[config.mk]
export PLATFORM = asap7
export DESIGN_NAME = lsu
export DESIGN_NICKNAME = d
export VERILOG_FILES = /design/src/rtl/lsu.sv
export SDC_FILE = /design/constraint.sdc
export NUM_CORES = 1
export LEC_CHECK = 0
export BUFFER_PORTS_ARGS = -buffer_cell BUFx2_ASAP7_75t_R
export CAP_MARGIN = 20
export CORE_MARGIN = 1.2
export CORE_UTILIZATION = 50
export CORNER = BC
export DETAILED_ROUTE_END_ITERATION = 8
export PLACE_DENSITY = 0.79
export SLEW_MARGIN = 20
export SYNTH_ARGS = -nofsm -noshare
export SYNTH_HDL_FRONTEND = slang
export SYNTH_SLANG_ARGS = --single-unit
[constraint.sdc]
# times in ps, capacitances in fF
create_clock -name clk -period 250 [get_ports clk]
set_input_delay 12.5 -clock clk [delete_from_list [all_inputs] [get_ports clk]]
set_output_delay 12.5 -clock clk [all_outputs]
set_load 1 [all_outputs]
[src/rtl/lsu.sv]
// rtl/lsu.sv - load/store unit: one valid/ready data-memory access per request, extended load data or fault.
// Optional LSU_ALIGN_EXC_EN: misaligned half/word and reserved size fault without a bus cycle.
module lsu #(
    parameter int unsigned TIMEOUT = 64
) (
    input  logic        clk,
    input  logic        rstn,
    input  logic        req_valid,
    output logic        req_ready,
    input  logic        req_we,
    input  logic [1:0]  req_size,
    input  logic        req_unsigned,
    input  logic [31:0] req_addr,
    input  logic [31:0] req_wdata,
    output logic        mem_req,
    output logic        mem_we,
    output logic [31:0] mem_addr,
    output logic [3:0]  mem_be,
    output logic [31:0] mem_wdata,
    input  logic        mem_ready,
    input  logic [31:0] mem_rdata,
    output logic        rsp_valid,
    output logic [31:0] rsp_rdata,
    output logic        rsp_fault,
    output logic        busy
);

    localparam int CW = (TIMEOUT > 1) ? $clog2(TIMEOUT) : 1;

    typedef enum logic [1:0] {
        IDLE = 2'd0,
        BUS  = 2'd1,
        RESP = 2'd2
    } state_t;

    state_t        state_q, state_d;
    logic [CW-1:0] cnt_q, cnt_d;
    logic [1:0]    size_q, size_d;
    logic          uns_q, uns_d;
    logic [1:0]    off_q, off_d;
    logic          mem_req_q, mem_req_d;
    logic          mem_we_q, mem_we_d;
    logic [31:0]   mem_addr_q, mem_addr_d;
    logic [3:0]    mem_be_q, mem_be_d;
    logic [31:0]   mem_wdata_q, mem_wdata_d;
    logic          rsp_valid_q, rsp_valid_d;
    logic [31:0]   rsp_rdata_q, rsp_rdata_d;
    logic          rsp_fault_q, rsp_fault_d;

    logic [1:0]    eff_size;
    logic [3:0]    req_be;
    logic [31:0]   req_wd;
    logic          align_fault;
    logic [31:0]   rd_shift;
    logic [15:0]   rd_half;
    logic [31:0]   load_data;
    logic          timeout_hit;

    // Lane steering of the incoming request, evaluated only at acceptance.
    always_comb begin
        eff_size    = req_size;
        align_fault = 1'b0;
`ifdef LSU_ALIGN_EXC_EN
        case (req_size)
            2'b01:   align_fault = req_addr[0];
            2'b10:   align_fault = (req_addr[1:0] != 2'b00);
            2'b11:   align_fault = 1'b1;
            default: align_fault = 1'b0;
        endcase
`else
        if (req_size == 2'b11) begin
            eff_size = 2'b10;
        end
`endif
        case (eff_size)
            2'b00: begin
                req_be = 4'b0001 << req_addr[1:0];
                req_wd = {4{req_wdata[7:0]}};
            end
            2'b01: begin
                req_be = req_addr[1] ? 4'b1100 : 4'b0011;
                req_wd = {2{req_wdata[15:0]}};
            end
            default: begin
                req_be = 4'b1111;
                req_wd = req_wdata;
            end
        endcase
    end

    always_comb begin
        rd_shift = mem_rdata >> {off_q, 3'b000};
        rd_half  = off_q[1] ? mem_rdata[31:16] : mem_rdata[15:0];
        case (size_q)
            2'b00:   load_data = uns_q ? {24'h0, rd_shift[7:0]} : {{24{rd_shift[7]}}, rd_shift[7:0]};
            2'b01:   load_data = uns_q ? {16'h0, rd_half} : {{16{rd_half[15]}}, rd_half};
            default: load_data = mem_rdata;
        endcase
    end

    // The counter reaching TIMEOUT-1 marks the TIMEOUT-th bus cycle; mem_ready on it still wins.
    assign timeout_hit = (TIMEOUT != 0) && (cnt_q == CW'(TIMEOUT - 1));

    always_comb begin
        state_d     = state_q;
        cnt_d       = cnt_q;
        size_d      = size_q;
        uns_d       = uns_q;
        off_d       = off_q;
        mem_req_d   = mem_req_q;
        mem_we_d    = mem_we_q;
        mem_addr_d  = mem_addr_q;
        mem_be_d    = mem_be_q;
        mem_wdata_d = mem_wdata_q;
        rsp_valid_d = 1'b0;
        rsp_rdata_d = 32'h0;
        rsp_fault_d = 1'b0;
        case (state_q)
            IDLE: begin
                if (req_valid) begin
                    size_d = eff_size;
                    uns_d  = req_unsigned;
                    off_d  = req_addr[1:0];
                    if (align_fault) begin
                        state_d     = RESP;
                        rsp_valid_d = 1'b1;
                        rsp_fault_d = 1'b1;
                    end else begin
                        state_d     = BUS;
                        cnt_d       = '0;
                        mem_req_d   = 1'b1;
                        mem_we_d    = req_we;
                        mem_addr_d  = {req_addr[31:2], 2'b00};
                        mem_be_d    = req_be;
                        mem_wdata_d = req_wd;
                    end
                end
            end
            BUS: begin
                if (mem_ready) begin
                    state_d     = RESP;
                    mem_req_d   = 1'b0;
                    rsp_valid_d = 1'b1;
                    rsp_rdata_d = mem_we_q ? 32'h0 : load_data;
                end else if (timeout_hit) begin
                    state_d     = RESP;
                    mem_req_d   = 1'b0;
                    rsp_valid_d = 1'b1;
                    rsp_fault_d = 1'b1;
                end else if (TIMEOUT != 0) begin
                    cnt_d = cnt_q + 1'b1;
                end
            end
            RESP: begin
                state_d = IDLE;
            end
            default: begin
                state_d   = IDLE;
                mem_req_d = 1'b0;
            end
        endcase
    end

    always_ff @(posedge clk or negedge rstn) begin
        if (!rstn) begin
            state_q     <= IDLE;
            cnt_q       <= '0;
            size_q      <= 2'b00;
            uns_q       <= 1'b0;
            off_q       <= 2'b00;
            mem_req_q   <= 1'b0;
            mem_we_q    <= 1'b0;
            mem_addr_q  <= 32'h0;
            mem_be_q    <= 4'h0;
            mem_wdata_q <= 32'h0;
            rsp_valid_q <= 1'b0;
            rsp_rdata_q <= 32'h0;
            rsp_fault_q <= 1'b0;
        end else begin
            state_q     <= state_d;
            cnt_q       <= cnt_d;
            size_q      <= size_d;
            uns_q       <= uns_d;
            off_q       <= off_d;
            mem_req_q   <= mem_req_d;
            mem_we_q    <= mem_we_d;
            mem_addr_q  <= mem_addr_d;
            mem_be_q    <= mem_be_d;
            mem_wdata_q <= mem_wdata_d;
            rsp_valid_q <= rsp_valid_d;
            rsp_rdata_q <= rsp_rdata_d;
            rsp_fault_q <= rsp_fault_d;
        end
    end

    assign req_ready = (state_q == IDLE);
    assign busy      = ~req_ready;
    assign mem_req   = mem_req_q;
    assign mem_we    = mem_we_q;
    assign mem_addr  = mem_addr_q;
    assign mem_be    = mem_be_q;
    assign mem_wdata = mem_wdata_q;
    assign rsp_valid = rsp_valid_q;
    assign rsp_rdata = rsp_rdata_q;
    assign rsp_fault = rsp_fault_q;

endmodule

After elaboration in Yosys (flattened, before gate mapping)

Index checks and enable logic that the tools add are counted.

Register bits: 115
Bits of input ports: 104
Output and inout bits: 106
Logic and storage cells: 64

Add/subtract/negate cells: 1
Equality and inequality tests: 10
Shifts and indexed selects: 2
Mux-type cells: 28
Bitwise gates (word level): 2
Reductions and logical operators: 8

Operator list:

| operator                                                          | count |
|---|---|
| 32-bit two-way mux                                                | 5 |
| 32-bit case mux with 2 select lines                               | 2 |
| 32-bit by 5-bit >> shifter with 8-bit output                      | 1 |
| 6-bit two-way mux                                                 | 3 |
| 16-bit two-way mux                                                | 1 |
| 6-bit case mux with 2 select lines                                | 1 |
| 1-bit two-way mux                                                 | 8 |
| 2-bit two-way mux                                                 | 4 |
| 4-bit case mux with 2 select lines                                | 1 |
| 6-bit by 1-bit adder with 6-bit output, second input constant     | 1 |
| 2-bit by 1-bit == test with 1-bit output, second input constant   | 3 |
| 6-bit == test, second input constant                              | 1 |
| 2-bit logical NOT                                                 | 3 |
| 2-bit != test, second input constant                              | 3 |
| 2-bit == test, second input constant                              | 2 |
| 4-bit two-way mux                                                 | 1 |
| 2-bit case mux with 2 select lines                                | 1 |
| 2-bit AND reduction                                               | 2 |
| 4-bit AND reduction                                               | 1 |
| 1-bit by 2-bit left shift with 4-bit output, first input constant | 1 |
| 3-bit != test, second input constant                              | 1 |
| 1-bit case mux with 3 select lines                                | 1 |
| 3-bit AND reduction                                               | 1 |
| 1-bit NOT                                                         | 2 |
| 2-bit nonzero test                                                | 1 |

Longest topological paths before layout

Gate-level depths: netlist of run 1.

Word-level depth: 6
Mapped depth: 6
Mapped depth without buffers: 5

Worst setup path before layout of run 1

OpenSTA, ideal clock, no wires.

Path kind: flip-flop to flip-flop
Start point: register off_q[1]
End point: register rsp_rdata_q[8] (netlist: rsp_rdata[8])
Library setup time: 5.9 ps
Arrival: 176.8 ps
Data required time: 244.1 ps
Setup slack: 67.2 ps
Stages on the path, launching flop included: 7
Path buffers: 1
Period minus slack after synthesis: 182.8 ps
Path through: DFFASRHQNx1 > AND2x2 > AO21x1 > AO32x1 > BUFx6f > AO221x1 > OA211x2

Cells in the longest elaborated chain, start to end: 6
Elaborated cells between the ends (all ways): 8
Classes of those cells: shift (1); mux (7)

RTL lines:

| element                                                                            | line   | RTL |
|---|---|---|
| start: declaration                                                                 | 40     | `logic [1:0] off_q, off_d;` |
| start signal: assignment                                                           | 170    | `off_q <= 2'b00;` |
| start signal: assignment                                                           | 184    | `off_q <= off_d;` |
| 32-bit by 5-bit >> shifter with 8-bit output or 16-bit two-way mux (tied branches) | 92, 93 |  |
| 32-bit two-way mux (on tied branches)                                              | 95, 96 |  |
| 32-bit case mux with 2 select lines (*)                                            | 94     | `case (size_q)` |
| 32-bit two-way mux (*)                                                             | 144    | `rsp_rdata_d = mem_we_q ? 32'h0 : load_data;` |
| 32-bit two-way mux (*)                                                             | 140    | `if (mem_ready) begin` |
| 32-bit two-way mux (*)                                                             | 118    | `case (state_q)` |
| named net rsp_rdata_d[8]                                                           | 47     | `logic [31:0] rsp_rdata_q, rsp_rdata_d;` |
| end signal: assignment                                                             | 191    | `rsp_rdata_q <= rsp_rdata_d;` |
| end: declaration                                                                   | 47     |  |

The timed path passes the listed nets; every way through them passes the cells marked *.
A chain may end at the register's enable or synchronous reset.

Worst setup path in the final report of run 1

Start point: register off_q[1]
End point: register rsp_rdata_q[10] (netlist: rsp_rdata[10])

Same word-level chain as after synthesis.

==> flow_summary.yaml, run 1 <==
run_status:
  outcome: "finished clean"
detailed_routing:
  wl_m4_um: 359
  dr_wl_m3_mm: 1.298
  m2Wirelength_um: 691
  drtPass1Iterations: 4
  highest_layer: "M5"
  vias_per_cell: 6.213
  vias: 7990
  drc_errors: 0
  drt_wl_total_mm: 2.480
  drtIter0Drc: 184
  antenna_left: 0
  wl_per_cell_um: 1.928
sta:
  min_period_ps: 231.6
  rsz0062_at_grt: "false"
  skew_ps: 3.571
  slew_viol_final: 0
  fin_crit_sh_pct: 92.63
  finalHoldViolations: 0
  fin_tns_setup_ps: 0
  worst_pin_slew_ps: 113.4
  slew_headroom_pct: 64.56
  setup_viol: 0
  max_freq_ghz: 4.318
global_route:
  grt-ovfl-total: 0
  grt_start_max_net_pins: 44
  track_usage_pct: 12.19
  grt_pass1_wl_mm: 3.589
  first_global_vias: 7363
clocking:
  clk_pin_slew_ps: 10
  clock_path_buffers: 2
  cts_buffers: 17
  h-tree-depth: 4
  cts_setup_buffers: 0
  insertion_delay_ps: 61
  clock-sinks: 115
  cts-root-buf: "BUFx4"
  tritoncts: "built"
die:
  die_width_um: 15.33
  fp.dieH_um: 15.33
  row_count: 47
  die_area_um2: 235.1
  start_util_pct: 51.29
  core_area_um2: 163.1
  io_pins: 210
logic_synthesis:
  synth_top_area_share_pct: 52.12
  synth_common_cells: "125 x INVx1, 115 x DFFASRHQNx1, 79 x AND2x2"
  yosysTopAreaCell: "DFFASRHQNx1"
  syn_inst: 600
  synth_cell_type_count: 29
  synthFlopType: "DFFASRHQNx1"
  synth_comb_area_leader: "compound AO/OA/AOI/OAI gates"
  synth.most_common_cell: "INVx1"
  synth_top_cells_by_area: "DFFASRHQNx1 52%, AND2x2 8.3%, AO21x1 7.8%, INVx1 6.5%, OA21x2 5.1%"
  synth_fa_ha_area_share_pct: 0
  synthArstFlopShare_pct: 100.0
  synth_compound_area_share_pct: 22.00
  synthXorXnorAreaFrac_pct: 0
  yosys.area_share.simple_pct: 15.57
  syn_area_per_cell_um2: 0.1394
  synth_area_um2: 83.65
  synth-warning-count: 1
  ys_seq_elements: 115
  seq_area_frac_synth_pct: 52.12
worst_hold_path:
  min_path_cells: 5
  hold_class: "input port to flip-flop"
place:
  gp_congestion: 0.5698
  port_buffers: 207
  dp_hpwl_mm: 1.488
cells_and_area:
  seq_area_um2: 43.59
  drive_above_1_share_pct: 57.47
  fill_cells: 639
  synthToLayoutAreaGrowth_pct: 54.99
  n_antenna_cell: 0
  multi_input_area_um2: 31.43
  fin_nets: 1284
worst_setup_path:
  critPathMaxFanout: 18
  crit_path_start_kind: "flip-flop"
  path_class: "flip-flop to flip-flop"
  r2r_cells: 6
  worstPathArrival_ps: 287
  endpoint_kind: "flip-flop"
  required_ps: 305
power:
  total_power_mw: 3.275
  leakagePower_nw: 66.52
  p_per_area_nw_per_um2: 25260
  ir_drop_mv: 7.424
job:
  drv_cap: 0
-- worst max-delay path, cell delays in order, from the launching register on --
cell and delay (ps):
DFFASRHQNx1 59, INVx2 31, AO21x1 27, AO32x1 38
AO221x1 26, OA211x2 27, BUFx2 14
-- final cells by class --
cell class / instances / share of cell area (%)
Tap cell: 94 / 2.114
Inverter: 127 / 4.307
Timing Repair Buffer: 484 / 27.53
Clock buffer: 30 / 4.172
Sequential cell: 115 / 33.63
Tie cell: 117 / 3.947
Clock inverter: 1 / 0.05623
Multi-Input combinational cell: 318 / 24.25
-- path summary, 6_finish.rpt --
path                                                start                   endpoint  slack [ps]
worst max-delay path                 off_q[1]$_DFFE_PN0P_    rsp_rdata[10]$_DFF_PN0_          18
worst min-delay path                         req_unsigned          uns_q$_DFFE_PN0P_           2
worst max register to register       off_q[1]$_DFFE_PN0P_    rsp_rdata[10]$_DFF_PN0_          18
worst min register to register  mem_wdata[19]$_DFFE_PN0P_  mem_wdata[19]$_DFFE_PN0P_          40
max in group asynchronous                            rstn    rsp_rdata[16]$_DFF_PN0_         196
min in group asynchronous                            rstn          uns_q$_DFFE_PN0P_           8
-- per-layer routing --
| metal | vias to the layer above | GRT usage (%) |
|---|---|---|
| M3 | 731 | 25.96 |
| M4 | 145 | 4.924 |
| M2 | 4139 | 23.74 |
| M6 | 0 | 0 |
| M1 | 2975 | - |
| M5 | 0 | 4.904 |
| M7 | - | 0 |
-- through the flow --
stage / util [%] / cell area (um2) / setup slack (ps) / hold WS, ps / std cells
finish: 79.49 / 129.6 / 18.42 / 1.847 / 1286
global route: 79.49 / 129.6 / 12.80 / 0.4441 / 1286
CTS: 76.85 / 125.3 / 23.96 / -19.33 / 1227
detailed placement: 64.29 / 104.8 / 39.34 / 27.68 / 990
global placement: 64.29 / 104.8 / 44.24 / 27.61 / 990
floorplan: - / 88.68 / 67.21 / -4.404 / 715
-- cells by family (layout without fill, tap and decap cells) --
logic type | after synthesis | in the layout
DFF | 115 | 115
AOI/OAI and AO/OA | 173 | 173
and+or+nand+nor | 145 | 145
buffers and inverters | 165 | 642
other | 2 | 117
-- where the power goes --
| part | total (mW) | switching [mW] | leakage, nW | internal [mW] |
|---|---|---|---|---|
| Sequential | 1.04 | 0.126 | 12.8 | 0.911 |
| Combinational | 1.37 | 0.638 | 48.7 | 0.734 |
| Clock | 0.865 | 0.279 | 5.03 | 0.586 |
-- flip-flops by register name, summed over array words and instances (netlist names) --
signal / cells
size_q: 2
cnt_q: 6
mem_we: 1
uns_q: 1
state_q: 2
rsp_rdata: 32
mem_be: 4
rsp_fault: 1
off_q: 2
mem_wdata: 32
mem_req: 1
rsp_valid: 1
mem_addr: 30
-- cells in the final DEF (no fill, tap or decap), drive strengths merged --
| cell | Yosys | layout |
|---|---|---|
| BUF | 38 | 514 |
| INV | 127 | 128 |
| DFFASRHQN | 115 | 115 |
| TIEHI | 1 | 115 |
| AND2 | 79 | 79 |
| AO21 | 75 | 75 |
| OA21 | 42 | 42 |
| OR3 | 19 | 19 |
| OA211 | 17 | 17 |
| AO222 | 13 | 13 |
| NAND2 | 11 | 11 |
| OR2 | 11 | 11 |
| NOR2 | 11 | 11 |
| AND3 | 11 | 11 |
| AOI21 | 10 | 10 |
| AO221 | 8 | 8 |
| AO32 | 4 | 4 |
| OAI21 | 3 | 3 |
| TIELO | 1 | 2 |
| OR4 | 1 | 1 |
| NOR3 | 1 | 1 |
| AND5 | 1 | 1 |
| OA22 | 1 | 1 |
-- what timing repair did --
action                                  4_1_cts  5_1_grt
endpoints found under the setup margin        0        0
hold buffers                                206       59
endpoints found under the hold margin       141       34
resized for setup                             0        0
(Power assumes the default switching activity.)
==> run 2: changes to the inputs <==
Settings changed: CORE_MARGIN 1.2 to 1.5.
==> run 2 against run 1 <==
Compared with the run above:
- critical path depth unchanged
- non-clock buffer count rose by 3
- register-to-register slack worse by 3 ps
- die area is 8.0% higher
- count of clock-buffer cells in the layout down 9
- combinational power about the same
- cell count grew 0.31%
- sequential share of layout area hardly changed
- design area fell by 0.13%
- sequential power about the same
- clock skew increased by 1.1 ps
- hold slack got worse by 0.17 ps
- largest cell class unchanged
- largest power group unchanged
==> flow_summary.yaml, run 2 (synthesis gave the netlist of run 1 again) <==
die:
  die_area_um2: 253.9
  row_count: 47
  io_pins: 210
  start_util_pct: 51.07
  fp.dieH_um: 15.93
  core_area_um2: 163.8
  die_width_um: 15.93
job:
  drv_cap: 0
sta:
  fin_crit_sh_pct: 93.99
  slew_headroom_pct: 70.40
  rsz0062_at_grt: "false"
  skew_ps: 4.652
  setup_ws_ps: 15.04
  finalHoldViolations: 0
  worst_pin_slew_ps: 94.71
  max_freq_ghz: 4.256
  min_period_ps: 235.0
  fin_tns_setup_ps: 0
  slew_viol_final: 0
  setup_viol: 0
worst_setup_path:
  critPathCapture: "mem_wdata[16]$_DFFE_PN0P_"
  r2r_start: "state_q[1]$_DFFE_PN0P_"
  worstPathArrival_ps: 281
  critPathMaxFanout: 37
  crit_chain: "AND3x2 > BUFx6f > OA211x2 > BUFx2 > AOI21x1 > BUFx2"
  required_ps: 296
  slowest_delay_ps: 55
  r2r_cells: 6
  critPathTopFamily: "buffers and inverters"
  cp.buffers_inverters: 3
  cp_slowest_cell: "DFFASRHQNx1"
  crit_path_start_kind: "flip-flop"
  endpoint_kind: "flip-flop"
  critPathLaunch: "state_q[1]$_DFFE_PN0P_"
  rrSetupSlack_ps: 15
  cpMostUsedCell: "BUFx2"
  cp_num_cells: 6
  r2r-end: "mem_wdata[16]$_DFFE_PN0P_"
  path_class: "flip-flop to flip-flop"
cells_and_area:
  fill_cells: 708
  synthToLayoutAreaGrowth_pct: 54.79
  final_util_pct: 79.05
  final_cell_mix: "475 x BUFx2, 125 x INVx1, 115 x DFFASRHQNx1, 115 x TIEHIx1, 79 x AND2x2"
  n_antenna_cell: 0
  fin_nets: 1287
  final_common_cell: "BUFx2"
  drive_above_1_share_pct: 57.61
power:
  p_switching_mw: 1.079
  switching_share_pct: 33.58
  ir_drop_mv: 7.589
  p_int_mw: 2.135
  p_seq_share_pct: 32.2
  p_per_area_nw_per_um2: 24820
  comb_power_share_pct: 42.8
  pwr-share-clk_pct: 25.1
  leakagePower_nw: 66.23
clocking:
  clk_pin_slew_ps: 12
  cts-root-buf: "BUFx4"
  cts_setup_buffers: 0
  insertion_delay_ps: 62
  clock-sinks: 115
  h-tree-depth: 4
  cts_buffers: 17
  tritoncts: "built"
  clock_path_buffers: 2
detailed_routing:
  antenna_left: 0
  wl_m4_um: 352
  dr_wl_m3_mm: 1.267
  drc_errors: 0
  drtIter0Drc: 210
  vias: 8049
  drt_wl_total_mm: 2.548
  wl_per_cell_um: 1.975
  vias_per_cell: 6.240
  m2Wirelength_um: 756
  drtPass1Iterations: 4
place:
  dp_hpwl_mm: 1.568
  gp_congestion: 0.5691
  pre_cts_slack_ps: 46.68
  port_buffers: 207
run_status:
  outcome: "finished clean"
global_route:
  first_global_vias: 7219
  grt_pass1_wl_mm: 3.648
  track_usage_pct: 11.50
  grt-ovfl-total: 0
  grt_start_max_net_pins: 52
worst_hold_path:
  hold_class: "input port to flip-flop"
run 2: per-layer routing:
layer	up-vias	share of wire [%]	global-route usage (%)
M7	-	0	0
M6	0	0	0
M5	0	6.8	5.307
M4	149	14	4.887
M3	773	50	23.16
M2	4145	30	23.18
M1	2982	-	-
run 2: final cells by class:
cell class,count,area [um2],area share (%)
clock buffers,21,4.184,3.232
clock inverters,11,0.9040,0.6982
inverters,127,5.584,4.313
multi-input cells,318,31.43,24.28
flip-flops and latches,115,43.59,33.67
well taps,94,2.741,2.117
tie cells,117,5.118,3.953
repair buffers,487,35.91,27.74
run 2: power groups by stage:
stage	Clock (mW)	Combinational [mW]	Sequential (mW)
after floorplan	0	0.858	1.02
after global placement	0	1.18	1.04
after detailed placement	0	1.19	1.04
after CTS	0.808	1.31	1.03
after global routing	0.832	1.44	1.04
final	0.806	1.37	1.03
run 2: through the flow:
step / cells / power (mW) / hold slack (ps) / instance area (um2)
after detailed placement: 990 / 2.230 / 23.19 / 104.8
after CTS: 1228 / 3.148 / -19.83 / 125.0
after global placement: 990 / 2.219 / 22.50 / 104.8
after global routing: 1290 / 3.312 / 0.1745 / 129.5
final: 1290 / 3.214 / 1.677 / 129.5
after floorplan: 715 / 1.874 / -4.404 / 88.68
run 2: worst min-delay path: stages:
cell and delay, ps:
BUFx2 11, BUFx2 13, OR2x2 15, AO21x1 13
OA21x2 11
run 2: worst min path at each step:
stage	startpoint	to	slack [ps]	depth (start not counted)
floorplan	rstn	cnt_q[0]$_DFFE_PN0P_	-4	0
global placement	rstn	mem_wdata[20]$_DFFE_PN0P_	22	1
detailed placement	rstn	mem_wdata[20]$_DFFE_PN0P_	23	1
CTS	mem_rdata[25]	rsp_rdata[25]$_DFF_PN0_	-20	3
global route	mem_rdata[17]	rsp_rdata[17]$_DFF_PN0_	0.2	5
finish	req_wdata[15]	mem_wdata[15]$_DFFE_PN0P_	2	5
run 2: timing repair:
item,4_1_cts,5_1_grt
gates resized for setup,0,0
hold endpoints to repair,129,36
hold buffers,206,62
endpoints found under the setup margin,0,0
==> run 3: changes to the inputs <==
Settings changed: CAP_MARGIN 20 to 10, CELL_PAD_IN_SITES_DETAIL_PLACEMENT set to 0, CELL_PAD_IN_SITES_GLOBAL_PLACEMENT set to 1, CORE_UTILIZATION 50 to 41, PLACE_DENSITY 0.79 to not set, PLACE_DENSITY_LB_ADDON set to 0.1, TNS_END_PERCENT set to 1.
==> run 3 against run 2 <==
Compared with the run above:
- design area grew 0.54%
- maximum frequency grew 3.9%
- worst setup slack gained 8.8 ps
==> flow_summary.yaml, run 3 (synthesis gave the netlist of run 1 again) <==
sta:
  setup_viol: 0
  worst_pin_slew_ps: 165.7
  rsz0062_at_grt: "false"
  fin_tns_setup_ps: 0
  slew_viol_final: 0
  fin_crit_sh_pct: 90.48
  finalHoldViolations: 0
  slew_headroom_pct: 48.21
  min_period_ps: 226.2
  skew_ps: 3.288
  max_freq_ghz: 4.421
place:
  dp_hpwl_mm: 1.647
  dp.cells: 1001
  gp_congestion: 0.5839
  port_buffers: 207
  place_area_um2: 105.2
clocking:
  clk_pin_slew_ps: 11
  cts-root-buf: "BUFx4"
  cts_buffers: 17
  clock-sinks: 115
  cts_setup_buffers: 0
  post_cts_resized: 0
  ctsHoldBuffers: 207
  insertion_delay_ps: 61
  tritoncts: "built"
  h-tree-depth: 4
  clock_path_buffers: 2
detailed_routing:
  antenna_left: 0
  wl_per_cell_um: 1.848
  vias: 7847
  drtPass1Iterations: 4
  vias_per_cell: 6.041
  drtIter0Drc: 127
  drt_wl_total_mm: 2.401
  drc_errors: 0
worst_setup_path:
  path_class: "flip-flop to flip-flop"
  cp_slowest_cell: "DFFASRHQNx1"
  slowest_delay_ps: 54
  cpMostUsedCell: "BUFx2"
  crit_path_start_kind: "flip-flop"
  worstPathArrival_ps: 272
  rrSetupSlack_ps: 24
  crit_chain: "AND3x2 > BUFx6f > OA211x2 > BUFx2 > AOI21x1 > BUFx2"
  endpoint_kind: "flip-flop"
  required_ps: 296
  critPathMaxFanout: 28
die:
  io_pins: 210
  start_util_pct: 41.79
  fp.dieH_um: 17.28
  core_area_um2: 200.2
  row_count: 52
  die_width_um: 17.28
  die_area_um2: 298.7
cells_and_area:
  final_util_pct: 65.04
  n_antenna_cell: 0
  post_layout_nonfiller_instances: 1299
  final_common_cell: "BUFx2"
  final_cell_mix: "476 x BUFx2, 125 x INVx1, 115 x DFFASRHQNx1, 115 x TIEHIx1, 79 x AND2x2"
  fin_nets: 1286
  synthToLayoutAreaGrowth_pct: 55.62
  design_area_um2: 130.2
  drive_above_1_share_pct: 57.57
global_route:
  grt_pass1_wl_mm: 3.716
  track_usage_pct: 9.614
  first_global_vias: 7280
  grt_start_max_net_pins: 61
  grt-ovfl-total: 0
power:
  total_power_mw: 3.273
  p_per_area_nw_per_um2: 25140
  leakagePower_nw: 66.73
  ir_drop_mv: 7.652
job:
  drv_cap: 0
worst_hold_path:
  hold_class: "input port to flip-flop"
run_status:
  outcome: "finished clean"
[run 3: changes by cell type in the layout (fill, tap and decap cells not counted), sizes merged]
cell  delta
BUF      +5
INV      -6
[run 3: stage by stage]
step,setup slack (ps),hold WS [ps]
2_1_floorplan,67.21,-4.404
3_3_place_gp,50.95,27.70
3_5_place_dp,47.10,27.89
4_1_cts,29.72,-20.55
5_1_grt,18.69,0.1411
6_report,23.81,2.296
[run 3: power by group]
part,internal (mW),total (mW),switching [mW]
clock network,0.580,0.878,0.297
registers,0.911,1.03,0.120
logic,0.737,1.36,0.627
[run 3: area by class of cell]
| cell class | count | area (um2) |
|---|---|---|
| tie cells | 117 | 5.118 |
| flip-flops and latches | 115 | 43.59 |
| well taps | 104 | 3.033 |
| fillers | 1133 | 69.98 |
| multi-input cells | 318 | 31.43 |
| clock buffers | 27 | 5.161 |
| clock inverters | 5 | 0.3937 |
| inverters | 127 | 5.584 |
| repair buffers | 486 | 35.85 |
[run 3: final timing paths]
path | from | to | cells after the start
worst max-delay path | state_q[1]$_DFFE_PN0P_ | mem_wdata[18]$_DFFE_PN0P_ | 6
worst min-delay path | req_wdata[13] | mem_wdata[13]$_DFFE_PN0P_ | 5
worst max register to register | state_q[1]$_DFFE_PN0P_ | mem_wdata[18]$_DFFE_PN0P_ | 6
worst min register to register | mem_wdata[19]$_DFFE_PN0P_ | mem_wdata[19]$_DFFE_PN0P_ | 1
max in group asynchronous | rstn | mem_wdata[18]$_DFFE_PN0P_ | 6
min in group asynchronous | rstn | rsp_rdata[6]$_DFF_PN0_ | 6
[run 3: worst max-delay path, delay by kind of cell, from the launching register on]
family / cells / cell delay [ps]
DFF: 1 / 54
buffers and inverters: 3 / 59
and+or+nand+nor: 1 / 41
AOI/OAI and AO/OA: 2 / 43
[run 3: metal layers]
layer	GRT usage, %	wire length, um	vias up
M7	0	0	-
M6	0	0	0
M5	3.467	116	0
M4	4.048	265	152
M3	19.36	1182	568
M2	20.29	837	4147
M1	-	-	2980
